<file path="config.mk">
export PLATFORM = ihp-sg13g2
export DESIGN_NAME = convolutor_job_sequencer
export DESIGN_NICKNAME = d
export VERILOG_FILES = /design/src/rtl/convolutor_job_sequencer.sv
export SDC_FILE = /design/constraint.sdc
export NUM_CORES = 1
export LEC_CHECK = 0
export CAP_MARGIN = 10
export CORE_ASPECT_RATIO = 1.2
export CORE_UTILIZATION = 55
export CTS_CLUSTER_DIAMETER = 30
export DETAILED_ROUTE_END_ITERATION = 8
export DONT_BUFFER_PORTS = 1
export GPL_ROUTABILITY_DRIVEN = 0
export PLACE_DENSITY = 0.82
export SYNTH_ARGS = -nofsm -noshare
export SYNTH_HDL_FRONTEND = slang
export SYNTH_SLANG_ARGS = --single-unit
</file>
<file path="constraint.sdc">
create_clock -name clk -period 3.1 [get_ports clk]
set_input_delay 0.155 -clock clk [delete_from_list [all_inputs] [get_ports clk]]
set_output_delay 0.155 -clock clk [all_outputs]
set_load 0.1 [all_outputs]
</file>
<file path="src/rtl/convolutor_job_sequencer.sv">
// Job sequencer around the convolutor: loads Y memory, pulses start, waits for done
// under a watchdog, then streams Z memory out over a valid/ready handshake.
module convolutor_job_sequencer #(
   parameter int ADDR_WIDTH = 5,
   parameter int DATA_WIDTH = 8,
   parameter int X_SIZE     = 5,
   parameter int TIMEOUT    = 1023
) (
   input  logic                    clk,
   input  logic                    rst_n,
   input  logic                    job_valid_i,
   output logic                    job_ready_o,
   input  logic [ADDR_WIDTH-1:0]   job_size_i,
   input  logic                    y_valid_i,
   output logic                    y_ready_o,
   input  logic [DATA_WIDTH-1:0]   y_data_i,
   output logic                    memY_wr_en_o,
   output logic [ADDR_WIDTH-1:0]   memY_wr_addr_o,
   output logic [DATA_WIDTH-1:0]   memY_wr_data_o,
   output logic                    conv_start_o,
   output logic [ADDR_WIDTH-1:0]   conv_sizeY_o,
   input  logic                    conv_done_i,
   output logic [ADDR_WIDTH:0]     memZ_rd_addr_o,
   input  logic [2*DATA_WIDTH-1:0] memZ_rd_data_i,
   output logic                    z_valid_o,
   input  logic                    z_ready_i,
   output logic [2*DATA_WIDTH-1:0] z_data_o,
   output logic                    z_last_o,
   output logic                    busy_o,
   output logic                    err_o
);
   localparam int ZW = ADDR_WIDTH + 1;
   localparam int WW = $clog2(TIMEOUT + 1);
   localparam logic [ADDR_WIDTH-1:0] ONE_A = 1;
   localparam logic [ZW-1:0]         ONE_Z = 1;

   typedef enum logic [2:0] {
      IDLE      = 3'd0,
      LOAD_Y    = 3'd1,
      START     = 3'd2,
      WAIT_DONE = 3'd3,
      RD_ADDR   = 3'd4,
      RD_WAIT   = 3'd5,
      OUT       = 3'd6
   } state_t;

   state_t                  state, state_nxt;
   logic [ADDR_WIDTH-1:0]   size_q, ycnt;
   logic [ZW-1:0]           zlen, zcnt, rd_addr_q;
   logic [WW-1:0]           wdog;
   logic [2*DATA_WIDTH-1:0] zdata_q;
   logic                    zvalid_q, zlast_q;
   logic                    timeout, done_ok;

   // The watchdog is zero only in the first WAIT_DONE cycle, where done is not trusted yet.
   assign timeout = (wdog == WW'(TIMEOUT));
   assign done_ok = conv_done_i && (wdog != '0);

   always_comb begin
      state_nxt = state;
      err_o     = 1'b0;
      case (state)
         IDLE: begin
            if (job_valid_i) begin
               if (job_size_i == '0) err_o = 1'b1;
               else                  state_nxt = LOAD_Y;
            end
         end
         LOAD_Y:    if (y_valid_i && (ycnt == size_q - ONE_A)) state_nxt = START;
         START:     state_nxt = WAIT_DONE;
         WAIT_DONE: begin
            if (done_ok) begin
               state_nxt = RD_ADDR;
            end else if (timeout) begin
               err_o     = 1'b1;
               state_nxt = IDLE;
            end
         end
         RD_ADDR:   state_nxt = RD_WAIT;
         RD_WAIT:   state_nxt = OUT;
         OUT:       if (z_ready_i) state_nxt = zlast_q ? IDLE : RD_ADDR;
         default:   state_nxt = IDLE;
      endcase
   end

   always_ff @(posedge clk or negedge rst_n) begin
      if (!rst_n) begin
         state     <= IDLE;
         size_q    <= '0;
         zlen      <= '0;
         ycnt      <= '0;
         zcnt      <= '0;
         rd_addr_q <= '0;
         wdog      <= '0;
         zdata_q   <= '0;
         zvalid_q  <= 1'b0;
         zlast_q   <= 1'b0;
      end else begin
         state <= state_nxt;
         case (state)
            IDLE: begin
               if (job_valid_i && (job_size_i != '0)) begin
                  size_q <= job_size_i;
                  zlen   <= ZW'(job_size_i) + ZW'(X_SIZE - 1);
                  ycnt   <= '0;
                  zcnt   <= '0;
               end
            end
            LOAD_Y:    if (y_valid_i) ycnt <= ycnt + ONE_A;
            START:     wdog <= '0;
            WAIT_DONE: begin
               if (!timeout) wdog <= wdog + WW'(1);
               if (done_ok)  zcnt <= '0;
            end
            RD_ADDR:   rd_addr_q <= zcnt;
            // Z memory has one cycle of read latency, so data is valid during RD_WAIT.
            RD_WAIT: begin
               zdata_q  <= memZ_rd_data_i;
               zvalid_q <= 1'b1;
               zlast_q  <= (zcnt == zlen - ONE_Z);
            end
            OUT: begin
               if (z_ready_i) begin
                  zvalid_q <= 1'b0;
                  zlast_q  <= 1'b0;
                  if (!zlast_q) zcnt <= zcnt + ONE_Z;
               end
            end
            default: ;
         endcase
      end
   end

   assign job_ready_o    = (state == IDLE);
   assign busy_o         = (state != IDLE);
   assign y_ready_o      = (state == LOAD_Y);
   assign memY_wr_en_o   = (state == LOAD_Y) && y_valid_i;
   assign memY_wr_addr_o = ycnt;
   assign memY_wr_data_o = memY_wr_en_o ? y_data_i : '0;
   assign conv_start_o   = (state == START);
   assign conv_sizeY_o   = size_q;
   assign memZ_rd_addr_o = (state == RD_ADDR) ? zcnt : rd_addr_q;
   assign z_valid_o      = zvalid_q;
   assign z_data_o       = zdata_q;
   assign z_last_o       = zlast_q;

endmodule

</file>
==> metrics.md, run 1 <==
| Metric | Value |
|---|---|
| R2r setup slk | 1.33 ns |
| Antenna-violating nets left | 0 |
| 1st-iter DRT viols | 188 |
| Synthesis-stage register bit count | 57 |
| Fin Setup TNS | 0 ns |
| Area grow syn2layout | 16.0% |
| Critical path's most frequent cell | and2_1 |
| Layout cell share with drive strength beyond 1 | 5.77% |
| Critical Path RT | 2.94 ns |
| Cell taking the most area after synthesis | dfrbpq_1 |
| Global-route wire length before repair | 15.6 mm |
| Top cells by count, synth | dfrbpq_1, mux2_1, o21ai_1 |
| Non-Filler Instances | 364 |
| DRC Markers | 0 |
| Synth warnings | 1 |
| Site Rows | 28 |
| Htree depth | 4 |
| Min-delay worst type | primary input to register |
| Logic pwr share | 25.2% |
| Outcome | finished with violations |
| Detailed-route wire length | 10.5 mm |
| N_diodes | 0 |
| Switch Pwr | 1.47 mW |
| Hold Violations, Final | 0 |
| Tot GR Track Use | 8.21% |
| CTS Buf Count | 17 |
| Cell with the most instances after synthesis | dfrbpq_1 |
| Detail Placement HPWL | 7.10 mm |
| Mapped Area | 5390 sq um |
| CP max stage delay | 0.43 ns |
| WL/cell | 28.8 microns |
| Final instance area | 6250 sq um |
| Hold Slack | 0.0248 ns |
| Placed Cells | 306 |
| Max_cap viols | 0 |
| Vert. Die Dim | 143 microns |
| Starting density of the core | 56.7% |
| Setup violations, final | 0 |
| Family with the most delay on the worst path | simple AND/OR/NAND/NOR gates |
| Critical path type | register to output port |
| Syn_area_per_cell | 17.8 sq um |
| Reg2Reg Depth | 8 |
| Setup slack after layout | 0.969 ns |
| Failing checks | fanout limit |
| Utilization after layout | 65.8% |
| Tmin final | 2.13 ns |
| Clk_skew | 0.00452 ns |
| Final worst-path cycle share | 68.8% |
| Grt ovf | 0 |
| FMAX | 469 MHz |
| Max Fanout on Critical Path | 8 |
| Area after DPL | 5350 sq um |
| CP Cell Sequence | nor2b_1 > nor2b_2 > and2_1 > buf_1 > and2_1 |
| CTS root buf | buf_4 |
| Worst rel slew slack | 74.9% |
| Multi-input logic area | 2370 sq um |
| Internal | 2.06 mW |
| Top_reg_cell synth | dfrbpq_1 |
| Port bufs | 0 |
| Clock Latency Late Sink | 0.33 ns |
| Crit path buf inv count | 1 |
| Hold wc startpoint | job_size_i[2] |
| Post-CTS sizing | 0 |
| Vias per cell | 6.38 |
| Pre-CTS worst setup slack | 1.33 ns |
| Max VDD drop | 5670 uV |
| Leak | 250 nW |
| Maximum number of pins on one net before global-route repair | 58 |
| Core area | 9500 sq um |
| Critical path arrival | 1.98 ns |
| Pins Over Slew Limit | 0 |
| Clock sink count | 57 |
| Flop pwr share | 57.4% |
| Clock-pin slew on the worst setup and hold paths | 0.03 ns |
| Chip width | 125 microns |
| Drt pass-1 iters | 4 |
| Slowest stage cell, crit path | and2_1 |
| Vias post-DR | 2321 |
| N_taps | 0 |
| Clock Power Share | 17.4% |
| Share of the synthesized area in the top cell type | 51.9% |
| Post-synth cell types | 29 |
| Ranking of synthesized cells by area | dfrbpq_1, mux2_1, o21ai_1 |
| Worst Hold Path Cells | 3 |
| Sw Share | 41.6% |
| Setup crit start kind | register |
| Hold endpoint | zlen[4]$_DFFE_PN0P_ |
| Worst slew pin tran | 0.630 ns |
| Post-Synthesis Cells | 302 |
| Worst r2r dst | zlen[5]$_DFFE_PN0P_ |
| RSZ-0062 raised after global routing | no |
| Max-fanout violation count | 1 |
| PwrDens | 566 nW/um^2 |
| Mapped Nets | 337 |
| Register area share after synthesis | 51.9% |
| TritonCTS clock tree | done |
| CP Capture Type | output port |
| Worst r2r src | state[0]$_DFFE_PN0P_ |
| Layout fillers | 440 |
| Vias in the first global route | 2247 |
| Nets | 394 |
| DIE AREA | 18000 sq um |
| Pwr Total | 3.54 mW |
| I/O pin count | 83 |
| Initial antenna violation count | 0 |
| Register Area | 2790 sq um |
| CTS max path bufs | 2 |
## per-layer routing
metal	wire, microns	track usage [%]	vias up	part of all wire [%]
Metal2	6010	22.8	1061	57
Metal5	3	0	-	0.029
Metal4	166	0.137	2	1.6
Metal3	4320	11.5	44	41
Metal1	-	-	1214	-
## cell type report
type	instances	area share [%]
Multi-Input combinational cell	219	37.9
Inverter	12	1.05
Sequential cell	57	44.7
Clock buffer	17	6.27
Timing Repair Buffer	52	9.52
Clock inverter	7	0.610
## power by group through the flow
stage          Clock, mW  Combinational [mW]  Sequential [mW]
2_1_floorplan          0               0.799             1.96
3_3_place_gp           0               0.832             2.03
3_5_place_dp           0               0.851             2.04
4_1_cts            0.619               0.885             2.03
5_1_grt            0.662               0.964             2.05
6_report           0.615               0.892             2.03
## layout by cell type (no fill, tap or decap), drive strengths merged
cell,instances
buf,45
a21oi,15
mux2,35
dlygate4sd3,24
nand3b,4
a22oi,5
xnor2,7
xor2,5
nand2,21
nor2,25
or4,1
nand4,4
or2,5
nor3,5
inv,19
and3,1
o21ai,34
nand3,13
dfrbpq,57
and2,14
a21o,2
nand2b,7
nor2b,9
nor4,7
## cell families after synthesis
group | count (synthesis) | synth area share (%)
buffers and inverters | 26 | 4.21
AND/OR/NAND/NOR | 116 | 19.2
multiplexers | 35 | 11.8
XOR/XNOR | 12 | 3.23
flip-flops | 57 | 51.9
AO/OA/AOI/OAI | 56 | 9.73
## how the worst max path moves through the flow
| stage | from | depth (start not counted) | slack, ns | to |
|---|---|---|---|---|
| floorplan | state[1]$_DFFE_PN0P_ | 7 | 0.21 | memY_wr_addr_o[3]$_DFFE_PN0P_ |
| global placement | state[0]$_DFFE_PN0P_ | 5 | 1.38 | memY_wr_data_o[4] |
| detailed placement | state[0]$_DFFE_PN0P_ | 5 | 1.33 | memY_wr_data_o[3] |
| CTS | state[0]$_DFFE_PN0P_ | 5 | 0.97 | memY_wr_data_o[3] |
| global route | state[0]$_DFFE_PN0P_ | 5 | 0.83 | memY_wr_data_o[3] |
| finish | state[0]$_DFFE_PN0P_ | 5 | 0.97 | memY_wr_data_o[2] |
## repair_timing
| item | in CTS | in global routing |
|---|---|---|
| hold endpoints to repair | 83 | 0 |
| setup buffers | 0 | 0 |
| hold buffers | 24 | 0 |
## sequential cells by signal (all words and copies together), names as in the netlist
register        flops
z_data_o           16
wdog               10
rd_addr_q           6
zcnt                6
conv_sizeY_o        5
memY_wr_addr_o      5
zlen                4
state               3
z_last_o            1
z_valid_o           1
## tightest hold or removal path, stage by stage
cell	delay, ns
nand2_1	0.03
xor2_1	0.07
a21oi_1	0.06
No activity file was read; power rests on OpenSTA's default activity.
==> inputs of run 2 (changes only) <==
--- a/config.mk
+++ b/config.mk
@@ -12,7 +12,7 @@
 export DETAILED_ROUTE_END_ITERATION = 8
 export DONT_BUFFER_PORTS = 1
 export GPL_ROUTABILITY_DRIVEN = 0
-export PLACE_DENSITY = 0.82
+export PLACE_DENSITY = 0.85
 export SYNTH_ARGS = -nofsm -noshare
 export SYNTH_HDL_FRONTEND = slang
 export SYNTH_SLANG_ARGS = --single-unit
==> constraint.sdc (replaced) <==
create_clock -name clk -period 1.78 [get_ports clk]
set_input_delay 0.089 -clock clk [delete_from_list [all_inputs] [get_ports clk]]
set_output_delay 0.089 -clock clk [all_outputs]
set_load 0.1 [all_outputs]
==> run 2 against run 1 <==
- the run still ends with fanout limit unresolved
- via count up 5.3%
- total power grew 81%
- largest power group unchanged
- sequential power increased by 57%
- flip-flop and latch count did not move
- register-to-register slack lost 1.3 ns
==> metrics.md, run 2 (synthesized netlist as in run 1, its figures left out) <==
| Metric | Value |
|---|---|
| Setup crit start kind | register |
| Vias post-DR | 2445 |
| Max_cap viols | 0 |
| Critical path arrival | 1.90 ns |
| Register Area | 2790 sq um |
| I/O pin count | 83 |
| Site Rows | 28 |
| Non-Filler Instances | 396 |
| Worst Hold Path Cells | 2 |
| DIE AREA | 18000 sq um |
| Setup violations, final | 0 |
| Final instance area | 6870 sq um |
| Initial antenna violation count | 0 |
| Area grow syn2layout | 27.7% |
| Hold Violations, Final | 0 |
| Critical path type | register to register |
| Vias in the first global route | 2403 |
| Routed length on Metal2 | 5.99 mm |
| Clk_skew | 0.00419 ns |
| CP Cell Sequence | buf_1 > nor3_2 > inv_4 > nor3_2 > buf_2 > nand4_1 > dlygate4sd3_1 > o21ai_1 |
| CTS Buf Count | 17 |
| Metal3 WL | 4.58 mm |
| CTS max path bufs | 2 |
| Pins Over Slew Limit | 0 |
| Pwr Total | 6.38 mW |
| Grt ovf | 0 |
| Slowest stage cell, crit path | dlygate4sd3_1 |
| Maximum number of pins on one net before global-route repair | 58 |
| Reg2Reg Depth | 8 |
| Clock sink count | 57 |
| Starting density of the core | 56.7% |
| PwrDens | 928 nW/um^2 |
| CP max stage delay | 0.42 ns |
| Metal4 wire len | 416 microns |
| Layout cell share with drive strength beyond 1 | 12.6% |
| DRC Markers | 0 |
| Detail Placement HPWL | 7.51 mm |
| Vias per cell | 6.17 |
| Htree depth | 4 |
| Layout fillers | 382 |
| Tot GR Track Use | 8.57% |
| Max VDD drop | 6470 uV |
| N_taps | 0 |
| Placed Cells | 331 |
| Area after DPL | 5880 sq um |
| Critical path's most frequent cell | nor3_2 |
| Commonest cells after routing, fill and taps aside | dfrbpq_1, buf_1, mux2_1 |
| Vert. Die Dim | 143 microns |
| Detailed-route wire length | 11.0 mm |
| Worst slew pin tran | 0.486 ns |
| Clock-pin slew on the worst setup and hold paths | 0.03 ns |
| Min-delay worst type | primary input to register |
| Chip width | 125 microns |
| Failing checks | fanout limit |
| Global-route wire length before repair | 16.6 mm |
| 1st-iter DRT viols | 148 |
| Port bufs | 0 |
| Worst rel slew slack | 80.6% |
| Max-fanout violation count | 1 |
| Critical Path RT | 1.97 ns |
| N_diodes | 0 |
| CTS root buf | buf_4 |
| Multi-input logic area | 2400 sq um |
| Tmin final | 1.70 ns |
| Leak | 231 nW |
| Max reg flops | 16 |
| Core area | 9500 sq um |
| Setup slack after layout | 0.0796 ns |
| CP Capture Type | register |
| Nets | 426 |
| Final worst-path cycle share | 95.5% |
| Max Fanout on Critical Path | 7 |
| Antenna-violating nets left | 0 |
| Drt pass-1 iters | 4 |
| FMAX | 588 MHz |
| Clock Latency Late Sink | 0.33 ns |
| TritonCTS clock tree | done |
| Pre-CTS worst setup slack | 0.234 ns |
| Most common cell after layout, fill and taps aside | dfrbpq_1 |
| Outcome | finished with violations |
| WL/cell | 27.8 microns |
run 2: cell count changes in the layout (fill, tap and decap cells not counted), sizes merged:
cell | previous run | this run
buf | 45 | 74
dlygate4sd3 | 24 | 27
run 2: layout make-up:
class                   count  area share [%]
multi-input cells         219            34.8
flip-flops and latches     57            40.6
inverters                  12            1.03
repair buffers             84            17.3
clock buffers              17            5.70
clock inverters             7           0.554
run 2: repair_timing:
action                                 CTS  global route
hold buffers                            27             0
resized for setup                        0             4
setup endpoints to repair                0            20
endpoints found under the hold margin   86             0
setup buffers                            0             4
run 2: final timing paths:
path / start / endpoint / slack, ns
worst max-delay path: state[1]$_DFFE_PN0P_ / zlen[5]$_DFFE_PN0P_ / 0.08
min in group asynchronous: rst_n / wdog[9]$_DFFE_PN0P_ / 0.39
max in group asynchronous: rst_n / z_data_o[2]$_DFFE_PN0P_ / 0.62
worst min-delay path: y_valid_i / memY_wr_addr_o[0]$_DFFE_PN0P_ / 0.02
worst min register to register: wdog[7]$_DFFE_PN0P_ / wdog[7]$_DFFE_PN0P_ / 0.30
worst max register to register: state[1]$_DFFE_PN0P_ / zlen[5]$_DFFE_PN0P_ / 0.08
run 2: critical path: cells and delay by family, from the launching register on:
family                 cells  cell delay [ns]
AO/OA/AOI/OAI              1             0.05
buffers and inverters      4             0.79
flip-flops                 1             0.22
AND/OR/NAND/NOR            3             0.52
run 2: layer usage:
metal	global-route usage [%]	part of all wire, %	vias up
Metal1	-	-	1276
Metal3	12.0	42	86
Metal2	24.0	55	1083
Metal5	0	0	-
Metal4	0	3.8	0
run 2: where the power goes:
group	total (mW)	switching [mW]	internal, mW
registers	3.19	0.889	2.30
clock network	1.07	0.382	0.687
logic	2.12	1.35	0.773
total	6.38	2.62	3.76
run 2: per-stage QoR:
| stage | TNS [ns] | utilization [%] | hold WS [ns] |
|---|---|---|---|
| after global routing | -0.0505 | 72.4 | 0.0149 |
| final | 0 | 72.4 | 0.0247 |
| after detailed placement | 0 | 61.9 | 0.178 |
| after CTS | 0 | 71.1 | 0.0183 |
| after global placement | 0 | 61.9 | 0.176 |
| after floorplan | -0.0598 | - | 0.171 |
==> inputs of run 3 (changes only) <==
--- a/config.mk
+++ b/config.mk
@@ -7,12 +7,13 @@
 export LEC_CHECK = 0
 export CAP_MARGIN = 10
 export CORE_ASPECT_RATIO = 1.2
+export CORE_MARGIN = 20
 export CORE_UTILIZATION = 55
 export CTS_CLUSTER_DIAMETER = 30
 export DETAILED_ROUTE_END_ITERATION = 8
 export DONT_BUFFER_PORTS = 1
 export GPL_ROUTABILITY_DRIVEN = 0
-export PLACE_DENSITY = 0.85
+export PLACE_DENSITY = 0.82
 export SYNTH_ARGS = -nofsm -noshare
 export SYNTH_HDL_FRONTEND = slang
 export SYNTH_SLANG_ARGS = --single-unit
==> constraint.sdc (replaced) <==
create_clock -name clk -period 1.6 [get_ports clk]
set_input_delay 0.08 -clock clk [delete_from_list [all_inputs] [get_ports clk]]
set_output_delay 0.08 -clock clk [all_outputs]
set_load 0.1 [all_outputs]
==> run 3 against run 2 <==
- the run still ends with fanout limit unresolved
- via count grew 1.2%
- clock skew down 0.0016 ns
- utilization grew 3.2 points
- critical endpoint is now err_o
- first-iteration DRC count rose by 16%
==> metrics.md, run 3 (synthesized netlist as in run 1, its figures left out) <==
| Metric | Value |
|---|---|
| Outcome | finished with violations |
| Failing checks | fanout limit |
| Most common cell after layout, fill and taps aside | dfrbpq_1 |
| Area after DPL | 5920 sq um |
| CTS max path bufs | 2 |
| Max reg flops | 16 |
| Critical Path RT | 1.52 ns |
| 1st-iter DRT viols | 172 |
| N_diodes | 0 |
| TritonCTS clock tree | done |
| Antenna-violating nets left | 0 |
| Maximum number of pins on one net before global-route repair | 58 |
| Critical path type | register to output port |
| Clock Power Share | 16.6% |
| N_taps | 0 |
| Pins Over Slew Limit | 0 |
| Pre-CTS worst setup slack | 0.180 ns |
| Setup crit start kind | register |
| Global-route wire length before repair | 16.6 mm |
| Chip width | 130 microns |
| Max Fanout on Critical Path | 7 |
| Flop pwr share | 48.7% |
| RSZ-0062 raised after global routing | yes |
| CP Capture Type | output port |
| Vert. Die Dim | 148 microns |
| Commonest cells after routing, fill and taps aside | dfrbpq_1, buf_1, mux2_1 |
| Min-delay worst type | primary input to register |
| Detail Placement HPWL | 7.90 mm |
| DRC Markers | 0 |
| Site Rows | 27 |
| Worst rel slew slack | 80.9% |
| Nets | 430 |
| Starting density of the core | 58.8% |
| Initial antenna violation count | 0 |
| Clock-pin slew on the worst setup and hold paths | 0.03 ns |
| Max VDD drop | 11100 uV |
| Sw Share | 40.9% |
| Layout cell share with drive strength beyond 1 | 13.8% |
| Placed Cells | 335 |
| Internal | 4.20 mW |
| Setup slack after layout | 0.0402 ns |
| Clock sink count | 57 |
| DIE AREA | 19300 sq um |
| Max-fanout violation count | 1 |
| Non-Filler Instances | 400 |
| Critical path arrival | 1.48 ns |
| FMAX | 641 MHz |
| I/O pin count | 83 |
| Vias post-DR | 2474 |
| Worst slew pin tran | 0.480 ns |
| Tot GR Track Use | 7.95% |
| Vias per cell | 6.19 |
| Clk_skew | 0.00254 ns |
| PwrDens | 1030 nW/um^2 |
| Core area | 9160 sq um |
| Final instance area | 6920 sq um |
| Grt ovf | 0 |
| Hold Violations, Final | 0 |
| Drt pass-1 iters | 4 |
| Vias in the first global route | 2330 |
| CTS Buf Count | 17 |
| Final worst-path cycle share | 97.5% |
| Fin Setup TNS | 0 ns |
| Logic pwr share | 34.7% |
| Tmin final | 1.56 ns |
| WL/cell | 28.7 microns |
| Port bufs | 0 |
| Switch Pwr | 2.91 mW |
| CTS root buf | buf_4 |
| Htree depth | 4 |
| Clock Latency Late Sink | 0.33 ns |
| Leak | 206 nW |
| Setup violations, final | 0 |
| Area grow syn2layout | 28.5% |
| Detailed-route wire length | 11.5 mm |
| Max_cap viols | 0 |
run 3: final cells by class:
cell class / count / area (sq um)
Timing Repair Buffer: 88 / 1210
Sequential cell: 57 / 2800
Inverter: 12 / 70.8
Clock inverter: 7 / 38.1
Clock buffer: 17 / 392
Fill cell: 352 / 2240
Multi-Input combinational cell: 219 / 2410
run 3: worst max-delay path, stage by stage (launching register included):
cell and delay (ns):
dfrbpq_1 0.25, nand4_1 0.22, nor3_2 0.16, nand3_1 0.19, o21ai_1 0.17, buf_8 0.15
run 3: through the flow:
step                utilization (%)  power (mW)  hold WS (ns)
finish                         75.5        7.12        0.0299
global route                   75.5        7.37        0.0227
CTS                            74.0        7.10       0.00517
detailed placement             64.6        5.84         0.173
global placement               64.6        5.79         0.167
floorplan                         -        5.42         0.162
run 3: power by group through the flow:
stage,registers (mW),clock network (mW),logic [mW]
after floorplan,3.80,0,1.62
after global placement,3.47,0,2.32
after detailed placement,3.49,0,2.36
after CTS,3.48,1.20,2.43
after global routing,3.51,1.25,2.61
final,3.47,1.18,2.47
run 3: worst paths after layout:
kind | start | endpoint | slack [ns] | cells past startpoint
setup / recovery | wdog[1]$_DFFE_PN0P_ | err_o | 0.04 | 5
hold / removal | job_valid_i | state[2]$_DFFE_PN0P_ | 0.03 | 4
setup reg to reg | wdog[1]$_DFFE_PN0P_ | wdog[2]$_DFFE_PN0P_ | 0.11 | 8
hold reg to reg | z_valid_o$_DFFE_PN0P_ | z_valid_o$_DFFE_PN0P_ | 0.29 | 2
max in group asynchronous | rst_n | z_data_o[15]$_DFFE_PN0P_ | 0.46 | 5
min in group asynchronous | rst_n | z_data_o[4]$_DFFE_PN0P_ | 0.59 | 3
run 3: routing by layer:
layer | track usage [%] | vias up | routed length, microns
Metal4 | 0.174 | 0 | 456
Metal3 | 11.1 | 81 | 4720
Metal1 | - | 1283 | -
Metal2 | 22.1 | 1110 | 6300
Metal5 | 0 | - | 0
run 3: timing repair:
action,4_1_cts,5_1_grt
pin swaps,0,2
gates cloned,0,0
gates resized for setup,2,4
hold buffers,26,0
setup buffers,0,6
endpoints found under the setup margin,9,11
endpoints found under the hold margin,87,0
